## src/rtl/can_rx_frame_decoder.sv

```systemverilog
// CAN receive frame decoder: de-stuffing, CRC-15 check, error detection and frame-valid handshake.
// Optional ACK drive logic is built only when CAN_RX_ACK_DRIVE_EN is defined.
module can_rx_frame_decoder #(
    parameter int MAX_BYTES    = 8,
    parameter int RECOVER_BITS = 11,
    parameter int INT_BITS     = 3
) (
    input  logic                   SP,
    input  logic                   reset,
    input  logic                   RX,
    output logic                   frame_valid,
    output logic                   IDE,
    output logic                   RTR,
    output logic [28:0]            IDF,
    output logic [3:0]             DLC,
    output logic [8*MAX_BYTES-1:0] DATA,
    output logic                   err_stuff,
    output logic                   err_crc,
    output logic                   err_form,
    output logic                   F_OVRLD,
    output logic                   busy,
    output logic                   tx_ack
);

    typedef enum logic [4:0] {
        IDLE, ID_A, RTR_SRR, IDE_BIT, ID_B, RTR_EXT, R1, R0, DLC_S, DATA_S,
        CRC_S, CRC_DEL, ACK_SLOT, ACK_DEL, EOF_S, INTER, ERROR
    } state_t;

    state_t state_reg, state_next;
    logic [7:0]  cnt_reg, cnt_next;
    logic [2:0]  run_reg, run_next;
    logic        last_reg, last_next;
    logic [14:0] crc_reg, crc_next;
    logic [14:0] crc_rx_reg, crc_rx_next;
    logic        crc_bad_reg, crc_bad_next;
    logic [28:0] id_reg, id_next;
    logic        ide_reg, ide_next;
    logic        rtr_reg, rtr_next;
    logic [3:0]  dlc_reg, dlc_next;
    logic [7:0]  nbits_reg, nbits_next;
    logic [8*MAX_BYTES-1:0] data_reg, data_next;

    logic        frame_valid_reg, valid_next;
    logic        err_stuff_reg, err_stuff_next;
    logic        err_form_reg, err_form_next;
    logic        err_crc_reg, err_crc_next;
    logic        ovrld_reg, ovrld_next;
    logic        ide_out_reg, rtr_out_reg;
    logic [28:0] idf_out_reg;
    logic [3:0]  dlc_out_reg;
    logic [8*MAX_BYTES-1:0] data_out_reg;

    logic        destuff_active, bit_ok, sof, data_we, sof_clear;
    logic        crc_fb;
    logic [14:0] crc_step;
    logic [3:0]  dlc_full;

    assign crc_fb   = RX ^ crc_reg[14];
    assign crc_step = {crc_reg[13:0], 1'b0} ^ (crc_fb ? 15'h4599 : 15'h0000);
    assign dlc_full = {dlc_reg[2:0], RX};

    always_comb begin
        state_next     = state_reg;
        cnt_next       = cnt_reg;
        run_next       = run_reg;
        last_next      = last_reg;
        crc_next       = crc_reg;
        crc_rx_next    = crc_rx_reg;
        crc_bad_next   = crc_bad_reg;
        id_next        = id_reg;
        ide_next       = ide_reg;
        rtr_next       = rtr_reg;
        dlc_next       = dlc_reg;
        nbits_next     = nbits_reg;
        valid_next     = 1'b0;
        err_stuff_next = 1'b0;
        err_form_next  = 1'b0;
        err_crc_next   = 1'b0;
        ovrld_next     = 1'b1;
        data_we        = 1'b0;
        sof_clear      = 1'b0;
        sof            = 1'b0;
        bit_ok         = 1'b1;

        // A stuff bit can still follow the last CRC bit, so CRC_DEL joins the stuffed region when a run is pending.
        destuff_active = (state_reg inside {ID_A, RTR_SRR, IDE_BIT, ID_B, RTR_EXT, R1, R0,
                                            DLC_S, DATA_S, CRC_S})
                         || (state_reg == CRC_DEL && run_reg == 3'd5);
        if (destuff_active) begin
            if (run_reg == 3'd5) begin
                bit_ok = 1'b0;
                if (RX == last_reg) begin
                    err_stuff_next = 1'b1;
                    state_next     = ERROR;
                end else begin
                    run_next  = 3'd1;
                    last_next = RX;
                end
            end else begin
                run_next  = (RX == last_reg) ? run_reg + 3'd1 : 3'd1;
                last_next = RX;
            end
        end

        if (bit_ok) begin
            case (state_reg)
                IDLE: sof = ~RX;
                ID_A: begin
                    crc_next = crc_step;
                    id_next  = {id_reg[27:0], RX};
                    if (cnt_reg == 8'd10) begin
                        state_next = RTR_SRR;
                        cnt_next   = '0;
                    end else cnt_next = cnt_reg + 8'd1;
                end
                RTR_SRR: begin
                    crc_next   = crc_step;
                    rtr_next   = RX;
                    state_next = IDE_BIT;
                end
                IDE_BIT: begin
                    crc_next   = crc_step;
                    ide_next   = RX;
                    state_next = RX ? ID_B : R0;
                    cnt_next   = '0;
                end
                ID_B: begin
                    crc_next = crc_step;
                    id_next  = {id_reg[27:0], RX};
                    if (cnt_reg == 8'd17) begin
                        state_next = RTR_EXT;
                        cnt_next   = '0;
                    end else cnt_next = cnt_reg + 8'd1;
                end
                RTR_EXT: begin
                    crc_next   = crc_step;
                    rtr_next   = RX;
                    state_next = R1;
                end
                R1: begin
                    crc_next   = crc_step;
                    state_next = R0;
                end
                R0: begin
                    crc_next   = crc_step;
                    state_next = DLC_S;
                    cnt_next   = '0;
                end
                DLC_S: begin
                    crc_next = crc_step;
                    dlc_next = dlc_full;
                    if (cnt_reg == 8'd3) begin
                        nbits_next = dlc_full[3] ? 8'd64 : {2'b00, dlc_full[2:0], 3'b000};
                        state_next = (rtr_reg || dlc_full == 4'd0) ? CRC_S : DATA_S;
                        cnt_next   = '0;
                    end else cnt_next = cnt_reg + 8'd1;
                end
                DATA_S: begin
                    crc_next = crc_step;
                    data_we  = 1'b1;
                    if (cnt_reg == nbits_reg - 8'd1) begin
                        state_next = CRC_S;
                        cnt_next   = '0;
                    end else cnt_next = cnt_reg + 8'd1;
                end
                CRC_S: begin
                    crc_rx_next = {crc_rx_reg[13:0], RX};
                    if (cnt_reg == 8'd14) begin
                        crc_bad_next = ({crc_rx_reg[13:0], RX} != crc_reg);
                        state_next   = CRC_DEL;
                        cnt_next     = '0;
                    end else cnt_next = cnt_reg + 8'd1;
                end
                CRC_DEL: begin
                    if (!RX) begin
                        err_form_next = 1'b1;
                        state_next    = ERROR;
                    end else state_next = ACK_SLOT;
                end
                ACK_SLOT: state_next = ACK_DEL;
                ACK_DEL: begin
                    if (!RX) begin
                        err_form_next = 1'b1;
                        state_next    = ERROR;
                    end else if (crc_bad_reg) begin
                        err_crc_next = 1'b1;
                        state_next   = ERROR;
                    end else begin
                        state_next = EOF_S;
                        cnt_next   = '0;
                    end
                end
                EOF_S: begin
                    if (!RX) begin
                        err_form_next = 1'b1;
                        state_next    = ERROR;
                    end else if (cnt_reg == 8'd6) begin
                        valid_next = 1'b1;
                        state_next = INTER;
                        cnt_next   = '0;
                    end else cnt_next = cnt_reg + 8'd1;
                end
                INTER: begin
                    if (!RX) begin
                        if (cnt_reg == 8'(INT_BITS - 1)) sof = 1'b1;
                        else begin
                            ovrld_next = 1'b0;
                            state_next = ERROR;
                        end
                    end else if (cnt_reg == 8'(INT_BITS - 1)) begin
                        state_next = IDLE;
                        cnt_next   = '0;
                    end else cnt_next = cnt_reg + 8'd1;
                end
                ERROR: begin
                    if (!RX) cnt_next = '0;
                    else if (cnt_reg == 8'(RECOVER_BITS - 1)) begin
                        state_next = IDLE;
                        cnt_next   = '0;
                    end else cnt_next = cnt_reg + 8'd1;
                end
                default: state_next = IDLE;
            endcase
        end

        // SOF is a dominant bit fed into a zero CRC register, so the register simply stays zero.
        if (sof) begin
            state_next   = ID_A;
            cnt_next     = '0;
            run_next     = 3'd1;
            last_next    = 1'b0;
            crc_next     = '0;
            crc_bad_next = 1'b0;
            id_next      = '0;
            ide_next     = 1'b0;
            rtr_next     = 1'b0;
            dlc_next     = '0;
            sof_clear    = 1'b1;
        end

        if (state_next == ERROR && state_reg != ERROR) cnt_next = '0;
    end

    // Bytes past MAX_BYTES have no lane and are dropped; they were already fed to the CRC.
    for (genvar gi = 0; gi < MAX_BYTES; gi++) begin : g_lane
        assign data_next[gi*8 +: 8] = sof_clear ? 8'h00 :
                                      (data_we && cnt_reg[5:3] == 3'(gi)) ? {data_reg[gi*8 +: 7], RX} :
                                      data_reg[gi*8 +: 8];
    end

    always_ff @(posedge SP) begin
        if (reset) begin
            state_reg       <= IDLE;
            cnt_reg         <= '0;
            run_reg         <= '0;
            last_reg        <= 1'b0;
            crc_reg         <= '0;
            crc_rx_reg      <= '0;
            crc_bad_reg     <= 1'b0;
            id_reg          <= '0;
            ide_reg         <= 1'b0;
            rtr_reg         <= 1'b0;
            dlc_reg         <= '0;
            nbits_reg       <= '0;
            data_reg        <= '0;
            frame_valid_reg <= 1'b0;
            err_stuff_reg   <= 1'b0;
            err_form_reg    <= 1'b0;
            err_crc_reg     <= 1'b0;
            ovrld_reg       <= 1'b1;
            ide_out_reg     <= 1'b0;
            rtr_out_reg     <= 1'b0;
            idf_out_reg     <= '0;
            dlc_out_reg     <= '0;
            data_out_reg    <= '0;
        end else begin
            state_reg       <= state_next;
            cnt_reg         <= cnt_next;
            run_reg         <= run_next;
            last_reg        <= last_next;
            crc_reg         <= crc_next;
            crc_rx_reg      <= crc_rx_next;
            crc_bad_reg     <= crc_bad_next;
            id_reg          <= id_next;
            ide_reg         <= ide_next;
            rtr_reg         <= rtr_next;
            dlc_reg         <= dlc_next;
            nbits_reg       <= nbits_next;
            data_reg        <= data_next;
            frame_valid_reg <= valid_next;
            err_stuff_reg   <= err_stuff_next;
            err_form_reg    <= err_form_next;
            err_crc_reg     <= err_crc_next;
            ovrld_reg       <= ovrld_next;
            if (valid_next) begin
                ide_out_reg  <= ide_reg;
                rtr_out_reg  <= rtr_reg;
                idf_out_reg  <= id_reg;
                dlc_out_reg  <= dlc_reg;
                data_out_reg <= data_reg;
            end
        end
    end

    assign frame_valid = frame_valid_reg;
    assign IDE         = ide_out_reg;
    assign RTR         = rtr_out_reg;
    assign IDF         = idf_out_reg;
    assign DLC         = dlc_out_reg;
    assign DATA        = data_out_reg;
    assign err_stuff   = err_stuff_reg;
    assign err_form    = err_form_reg;
    assign err_crc     = err_crc_reg;
    assign F_OVRLD     = ovrld_reg;
    assign busy        = (state_reg != IDLE);

`ifdef CAN_RX_ACK_DRIVE_EN
    // Reaching ACK_SLOT already implies no stuff error, so only the CRC result gates the ACK.
    assign tx_ack = !(state_reg == ACK_SLOT && !crc_bad_reg);
`else
    assign tx_ack = 1'b1;
`endif

endmodule

```

## config.mk

```make
export PLATFORM = asap7
export DESIGN_NAME = can_rx_frame_decoder
export DESIGN_NICKNAME = d
export VERILOG_FILES = /design/src/rtl/can_rx_frame_decoder.sv
export SDC_FILE = /design/constraint.sdc
export NUM_CORES = 1
export LEC_CHECK = 0
export ABC_CLOCK_PERIOD_IN_PS = 640
export BUFFER_PORTS_ARGS = -buffer_cell BUFx3_ASAP7_75t_R
export CORE_ASPECT_RATIO = 0.75
export CORE_MARGIN = 2
export CORE_UTILIZATION = 30
export CORNER = WC
export DETAILED_ROUTE_END_ITERATION = 8
export GPL_ROUTABILITY_DRIVEN = 1
export SLEW_MARGIN = 20
export SYNTH_ARGS = -nofsm -noshare
export SYNTH_HDL_FRONTEND = slang
export SYNTH_SLANG_ARGS = --single-unit
```

## constraint.sdc

```tcl
# times in ps, capacitances in fF
create_clock -name SP -period 640 [get_ports SP]
set_clock_uncertainty 20 [all_clocks]
set_input_delay 96 -clock SP [delete_from_list [all_inputs] [get_ports SP]]
set_output_delay 96 -clock SP [all_outputs]
set_load 0.5 [all_outputs]
```

==> run_results.csv, run 1 <==
group,metric,value,unit
setup_path,crit_required,740,ps
synthesis,async_reset_ff_frac,0,
global_route,track_usage,0.04827,
clock_tree,cts_resized,0,
synthesis,ys_warn_count,1,
worst_hold_path,hp-class,"in -> reg",
synthesis,yosysUniqueCellTypes,39,
route,post_drt_wl_per_cell,2.246,um
worst_hold_path,hold_depth,2,
global_route,grt_max_degree,103,
synthesis,ys_top_cells_by_count,"DFFHQNx1 (254), NAND2x1 (244), OA211x2 (239)",
sta,hold_viol_final,0,
global_route,grt_pass1_vias,10330,
layout,fill_cells,2826,
floorplan,die_h,26.10,um
sta,period_needed,614.1,ps
layout,fin_nets,1392,
synthesis,yosysMostFrequentCell,"DFFHQNx1",
setup_path,cp-start-kind,"register",
sta,maxClockFrequency,1.628,GHz
setup_path,crit_path_end_kind,"register",
power,pwr-share-clk,0.425,
clock_tree,cts_sinks,254,
route,vias,11220,
route,wl_m4,334,um
global_route,grt_pass1_wl,5580,um
global_route,overflow,0,
power,pwr-share-comb,0.059,
run,maxCapViolCount,0,
synthesis,synthesis.instances,1556,
outcome,outcome,"finished clean",
placed_design,hpwl,2529,um
power,netSwitchingFraction,0.2379,
clock_tree,clk_pin_slew_worst_paths,24,ps
power,ir_drop,1.786,mV
layout,drive_gt1_frac,0.3636,
power,p_leak,2769,nW
route,m3_length,1559,um
synthesis,yosysSeqAreaShare,0.3792,
route,drt-total-wl,3600,um
clock_tree,cts_max_path_buffers,3,
floorplan,pin_count,109,
power,p_sw,176.0,uW
route,route.detailed.drc,0,
synthesis,synth.top_cell.area_share,0.3792,
sta,period_share,0.9595,
sta,maxSlewHeadroom,0.2732,
clock_tree,cts-hold-fix-buffers,1,
power,p_per_area,3936,nW/um^2
synthesis,yosys-top-cells-area,"DFFHQNx1 (38%), OA211x2 (14%), NAND2x1 (11%), BUFx6f (7.5%), BUFx2 (7.0%)",
route,m2_length,1602,um
setup_path,critPathKind,"reg -> reg",
setup_path,cp_max_fo,11,
sta,setup_tns,0,ps
sta,rsz0062_at_grt,"no",
floorplan,core_area,642.5,um^2
floorplan,start_util,0.3040,
clock_tree,h-tree-depth,1,
synthesis,syn_area_per_cell,0.1255,um^2
synthesis,synth_nets,1559,
route,drtIter0Drc,377,
layout,n_antenna_cell,0,
route,viasPerCell,7.002,
synthesis,synth_seq_cells,254,
floorplan,die_w,33.46,um
power,p_int,561.0,uW
floorplan,dieArea,873.3,um^2
placed_design,port_buffers,107,
clock_tree,cts_made_buffers,17,
setup_path,r2r.worst_path.cells,8,
synthesis,syn_area,195.3,um^2
route,antenna_left,0,
synthesis,synth_top_flop_cell,"DFFHQNx1",
route,first_pass_iters,4,
clock_tree,clock_latency,127,ps
floorplan,placementRows,81,
sta,worst_pin_slew,232.6,ps
clock_tree,cts_setup_buffers,0,
clock_tree,cts_tree,"done",
setup_path,cp.arrival,714,ps
sta,setup_violations,0,
synthesis,synth_top_area_cell,"DFFHQNx1",
power,total_power,739.7,uW
power,seq_power_share,0.516,
clock_tree,cts_root_buf,"BUFx8",
sta,slew_violations,0,
layout,syn2layout_area_growth,-3.777,%
placed_design,routabilityCongestion,0.5695,
[power by group through the flow]
stage / sequential (mW) / combinational [mW] / clock, mW
final: 0.382 / 0.0439 / 0.314
after global routing: 0.382 / 0.0465 / 0.332
after CTS: 0.382 / 0.0442 / 0.321
after floorplan: 0.394 / 0.0545 / 0
after detailed placement: 0.394 / 0.0439 / 0
after global placement: 0.394 / 0.0438 / 0
[layer usage]
layer	global-route usage	part of all wire
M7	0	0
M6	0	0
M2	0.1213	0.45
M4	0.01825	0.093
M3	0.08812	0.43
M5	0.008539	0.029
[critical path: stages, from the launching register on]
cell and delay, ps:
DFFHQNx1 136, BUFx2 75, OAI21x1 19, OR5x1 108
OR2x2 64, OA211x2 61, AO22x2 50, OA21x2 38
AND2x2 34
[cell usage in the layout, fill, tap and decap left out, drive strengths merged, types with 17 or more instances in the layout]
| cell type | instances |
|---|---|
| AND2 | 18 |
| AND3 | 20 |
| AO21 | 19 |
| BUF | 168 |
| DFFHQN | 254 |
| INV | 238 |
| NAND2 | 244 |
| NOR2 | 17 |
| OA21 | 19 |
| OA211 | 239 |
| OR3 | 36 |
| XNOR2 | 19 |
[stage by stage]
step           worst slack (ps)  cell area (um^2)  cells  hold WS (ps)    util
5_1_grt                   14.24             188.0   1603         1.967  0.2926
2_1_floorplan             94.99             195.3   1556         77.13       -
3_3_place_gp              31.12             179.9   1572         94.24  0.2800
6_report                  25.90             188.0   1603         7.576  0.2926
3_5_place_dp              38.82             179.9   1572         92.95  0.2800
4_1_cts                   34.64             188.0   1603         4.107  0.2926
[layout make-up]
| type | count | area [um^2] | share of cell area |
|---|---|---|---|
| Multi-Input combinational cell | 735 | 76.88 | 0.4090 |
| Tap cell | 203 | 5.919 | 0.03149 |
| Tie cell | 1 | 0.04374 | 0.0002327 |
| Clock inverter | 9 | 1.997 | 0.01063 |
| Clock buffer | 21 | 5.978 | 0.03181 |
| Sequential cell | 254 | 74.07 | 0.3941 |
| Inverter | 233 | 10.24 | 0.05446 |
| Timing Repair Buffer | 147 | 12.83 | 0.06826 |
[cells by family after synthesis]
| family | after synthesis | share of synthesized area |
|---|---|---|
| AOI/OAI and AO/OA | 306 | 0.1811 |
| xor gates and xnor gates | 34 | 0.02792 |
| buffers and inverters | 566 | 0.2271 |
| DFF | 254 | 0.3792 |
| other | 1 | 0.0002239 |
| and+or+nand+nor | 395 | 0.1845 |
[final timing paths]
kind,from,slack [ps],end
max,state_reg[3],26,cnt_reg[4]
min,RX,8,last_reg
max reg2reg,state_reg[3],26,cnt_reg[4]
min reg2reg,DATA[39],95,DATA[39]
No activity file was read; power rests on OpenSTA's default activity.
==> run 2, diff against run 1 <==
ABC_AREA = 1   (was not set)
==> run_results.csv, run 2 <==
group,metric,value,unit
global_route,grt_pass1_wl,5734,um
setup_path,crit_family,"simple AND/OR/NAND/NOR gates",
sta,maxSlewHeadroom,0.4757,
floorplan,placementRows,78,
floorplan,dieArea,821.8,um^2
clock_tree,clk_pin_slew_worst_paths,22,ps
synthesis,synth_top_flop_cell,"DFFHQNx1",
sta,setup_violations,0,
layout,layout_commonest_cell,"DFFHQNx1",
global_route,grt_max_degree,53,
setup_path,cpMaxStageDelayCell,"DFFHQNx1",
floorplan,start_util,0.3049,
floorplan,pin_count,109,
synthesis,syn_area,182.0,um^2
setup_path,cp_max_fo,38,
run,maxCapViolCount,0,
placed_design,port_buffers,107,
sta,worst_pin_slew,167.8,ps
sta,hold_ws,10.40,ps
setup_path,cp.arrival,694,ps
global_route,track_usage,0.05292,
outcome,outcome,"finished clean",
setup_path,crit_path_end_kind,"register",
layout,fin_nets,1526,
layout,n_antenna_cell,0,
synthesis,async_reset_ff_frac,0,
clock_tree,cts_max_path_buffers,3,
sta,period_needed,607.4,ps
placed_design,place_ws,22.21,ps
layout,drive_gt1_frac,0.3294,
setup_path,cp.depth,10,
synthesis,synth_xor_area_frac,0.02819,
sta,period_share,0.9491,
global_route,grt_pass1_vias,10650,
route,post_drt_wl_per_cell,2.123,um
layout,layout_common_cells,"DFFHQNx1 (253), INVx1 (227), OA21x2 (160), NOR2x1 (147), BUFx3 (115)",
synthesis,ys_warn_count,1,
power,p_leak,2862,nW
synthesis,synth_compound_area_frac,0.2509,
layout,syn2layout_area_growth,8.699,%
setup_path,critPathKind,"reg -> reg",
worst_hold_path,hp-start,"RX",
sta,slew_violations,0,
clock_tree,h-tree-depth,1,
synthesis,synth_top_area_cell,"DFFHQNx1",
sta,setup_tns,0,ps
worst_hold_path,hp-class,"in -> reg",
route,viasPerCell,6.661,
clock_tree,cts_tree,"done",
synthesis,ys_top_cells_by_count,"DFFHQNx1 (254), INVx1 (229), OA21x2 (160)",
setup_path,r2r_start,"state_reg[4]",
floorplan,die_h,25.33,um
clock_tree,cts_sinks,254,
setup_path,worst-path-buf-inv,1,
setup_path,cp-start-kind,"register",
synthesis,yosysMostFrequentCell,"DFFHQNx1",
route,vias,11520,
route,drtIter0Drc,240,
synthesis,synth-adder-area-share,0,
setup_path,startpoint,"state_reg[4]",
setup_path,reg2reg_to,"id_reg[10]",
placed_design,hpwl,2748,um
synthesis,yosys-top-cells-area,"DFFHQNx1 (41%), OA21x2 (9.0%), NOR2x1 (7.1%), AOI21x1 (5.7%), INVx1 (5.5%)",
floorplan,core_area,597.1,um^2
sta,final.setup.worst_slack,32.59,ps
synthesis,synth.top_cell.area_share,0.4069,
setup_path,reg2reg_slack,33,ps
synthesis,synthesis.instances,1473,
synthesis,synth_nets,1476,
synthesis,syn_area_per_cell,0.1236,um^2
floorplan,die_w,32.44,um
clock_tree,cts_root_buf,"BUFx8",
sta,hold_viol_final,0,
synthesis,yosysUniqueCellTypes,32,
route,drt-total-wl,3670,um
synthesis,synth_seq_cells,254,
setup_path,critPathCapture,"id_reg[10]",
power,p_per_area,3602,nW/um^2
sta,rsz0062_at_grt,"no",
synthesis,synth_comb_area_leader,"compound AO/OA/AOI/OAI gates",
setup_path,r2r.worst_path.cells,10,
synthesis,yosysSeqAreaShare,0.4069,
global_route,overflow,0,
power,ir_drop,1.701,mV
route,route.detailed.drc,0,
route,first_pass_iters,4,
layout,fill_cells,2764,
setup_path,cpPeakStageDelay,127,ps
clock_tree,clock_latency,121,ps
placed_design,routabilityCongestion,0.5751,
route,antenna_left,0,
sta,maxClockFrequency,1.646,GHz
setup_path,worstPathCellList,"AND2x2, NAND2x1, NOR2x1, NOR2x1, NAND2x2, OAI21x1, OA21x2, BUFx6f, NAND2x1, OA211x2",
synthesis,synthSimpleGateAreaFrac,0.1965,
setup_path,crit_required,727,ps
clock_tree,cts_made_buffers,16,
==> run 2: stage by stage <==
stage / cells / util / power (mW) / area (um^2)
2_1_floorplan: 1473 / - / 0.4442 / 182.0
3_3_place_gp: 1698 / 0.3202 / 0.4458 / 191.2
3_5_place_dp: 1698 / 0.3202 / 0.4461 / 191.2
4_1_cts: 1727 / 0.3310 / 0.7191 / 197.6
5_1_grt: 1729 / 0.3314 / 0.7325 / 197.9
6_report: 1729 / 0.3314 / 0.7127 / 197.9
==> run 2: routing by layer <==
metal  global-route usage  wire (um)  share of wire
M7                      0          0              0
M6                      0          0              0
M5                0.01022        123          0.034
M4                0.01875        303          0.083
M3                0.09519       1568           0.43
M2                 0.1351       1673           0.46
==> run 2: cell type report <==
class	instances	area [um^2]	area share
clock buffers	25	5.905	0.02984
tie cells	1	0.04374	0.0002211
clock inverters	3	0.4666	0.002358
well taps	196	5.715	0.02889
flip-flops and latches	254	74.08	0.3744
repair buffers	167	14.52	0.07339
inverters	237	10.57	0.05342
multi-input cells	846	86.56	0.4375
==> run 2: worst min-delay path by stage <==
| stage | endpoint | cells after the start |
|---|---|---|
| floorplan | DATA[15] | 1 |
| global placement | DATA[23] | 1 |
| detailed placement | DATA[39] | 1 |
| CTS | err_crc | 2 |
| global route | err_crc | 2 |
| finish | err_crc | 2 |
==> run 2: repair_timing <==
action,in CTS,in global routing
setup endpoints to repair,0,37
resized for setup,0,1
hold buffers,1,0
endpoints found under the hold margin,2,0
setup buffers,0,2
==> run 2: logic make-up (layout without fill, tap and decap cells) <==
logic type / count (synthesis) / count (layout)
flops: 254 / 254
other cells: 1 / 1
compound gates: 432 / 432
simple gates: 382 / 382
xor+xnor: 32 / 32
buf+inv: 372 / 432
==> run 2: where the power goes <==
part	internal, mW	switching [mW]	leakage, nW	total (mW)
clock network	0.149	0.130	128	0.279
registers	0.377	0.00386	643	0.382
logic	0.0220	0.0278	2090	0.0519
total	0.548	0.162	2860	0.713
==> run 3, diff against run 2 <==
CORE_MARGIN = 1   (was 2)
==> run_results.csv, run 3 (synthesis gave the netlist of run 2 again) <==
group,metric,value,unit
outcome,outcome,"finished clean",
route,wl_m4,260,um
clock_tree,h-tree-depth,1,
setup_path,cp_max_fo,37,
clock_tree,cts_root_buf,"BUFx8",
layout,layout.cells.non_filler,1733,
floorplan,die_w,30.44,um
route,post_drt_wl_per_cell,2.055,um
global_route,grt_max_degree,39,
route,drt-total-wl,3561,um
sta,maxClockFrequency,1.618,GHz
floorplan,die_h,23.33,um
floorplan,start_util,0.3043,
worst_hold_path,hp-class,"in -> reg",
setup_path,r2r_start,"state_reg[1]",
floorplan,core_area,598.2,um^2
floorplan,placementRows,78,
clock_tree,cts_max_path_buffers,3,
layout,drive_gt1_frac,0.3312,
sta,setup_tns,0,ps
setup_path,startpoint,"state_reg[1]",
sta,hold_viol_final,0,
setup_path,cp.arrival,691,ps
sta,period_needed,617.9,ps
placed_design,port_buffers,107,
power,p_leak,2916,nW
placed_design,routabilityCongestion,0.5856,
layout,syn2layout_area_growth,9.436,%
setup_path,crit_required,713,ps
layout,fin_nets,1530,
setup_path,crit_path_end_kind,"register",
global_route,grt_pass1_vias,10570,
sta,hold_ws,12.71,ps
clock_tree,clk_pin_slew_worst_paths,23,ps
layout,n_antenna_cell,0,
route,drtIter0Drc,271,
clock_tree,cts-hold-fix-buffers,0,
sta,maxSlewHeadroom,0.4369,
global_route,track_usage,0.05974,
layout,layout_commonest_cell,"DFFHQNx1",
placed_design,placed_cells,1704,
setup_path,cp-start-kind,"register",
clock_tree,cts_sinks,254,
sta,worst_pin_slew,180.2,ps
placed_design,hpwl,2642,um
route,viasPerCell,6.702,
setup_path,critPathKind,"reg -> reg",
clock_tree,cts_made_buffers,16,
clock_tree,clock_latency,121,ps
run,maxCapViolCount,0,
route,m3_length,1530,um
route,route.detailed.drc,0,
floorplan,dieArea,710.3,um^2
sta,rsz0062_at_grt,"no",
global_route,overflow,0,
route,vias,11610,
global_route,grt_pass1_wl,5559,um
layout,layout_common_cells,"DFFHQNx1 (254), INVx1 (227), OA21x2 (160), NOR2x1 (147), NAND2x1 (113)",
clock_tree,cts_tree,"done",
route,m2_length,1686,um
power,ir_drop,1.694,mV
sta,period_share,0.9655,
route,first_pass_iters,4,
sta,slew_violations,0,
route,antenna_left,0,
layout,final_core_util,0.3330,
worst_hold_path,hp-start,"RX",
power,p_per_area,3629,nW/um^2
sta,setup_violations,0,
floorplan,pin_count,109,
## run 3: path summary, 6_finish.rpt
kind	endpoint	slack, ps	depth (start not counted)
worst max-delay path	id_reg[9]	22	9
worst min-delay path	err_crc	13	2
worst max register to register	id_reg[9]	22	9
worst min register to register	DATA[39]	55	1
## run 3: routing by layer
metal,GRT usage,share of wire,vias up
M3,0.1079,0.43,452
M2,0.1577,0.47,6337
M7,0,0,-
M1,-,-,4737
M4,0.01770,0.073,88
M6,0,0,0
M5,0.008738,0.023,0
## run 3: per-stage QoR
step           worst slack (ps)  instance area, um^2  power (mW)
2_1_floorplan             67.47                182.0      0.4442
3_3_place_gp              30.94                192.0      0.4463
3_5_place_dp              31.16                192.5      0.4468
4_1_cts                   21.63                199.0      0.7286
5_1_grt                  0.9125                199.2      0.7415
6_report                  22.10                199.2      0.7229
## run 3: what timing repair did
item                       4_1_cts  5_1_grt
resized for setup                0        1
setup buffers                    0        1
setup endpoints to repair        0       10
## run 3: power breakdown
group	switching [mW]	internal (mW)	leakage [nW]
combinational	0.0284	0.0224	2140
sequential	0.00361	0.377	642
clock	0.130	0.158	137
## run 3: final cells by class
class | count | area [um^2]
Sequential cell | 254 | 74.07
Clock buffer | 24 | 6.138
Inverter | 237 | 10.57
Tap cell | 196 | 5.715
Clock inverter | 4 | 0.3791
Fill cell | 2726 | 399.0
Timing Repair Buffer | 171 | 15.67
Multi-Input combinational cell | 846 | 86.62
Tie cell | 1 | 0.04374
## run 3: worst max-delay path, cell delays in order (launching register included)
cell	delay, ps
DFFHQNx1	133
NOR3x1	74
NAND2x1	53
INVx1	39
AO21x1	45
AND2x2	36
NOR2x1	27
BUFx6f	53
BUFx6f	52
OA211x2	49
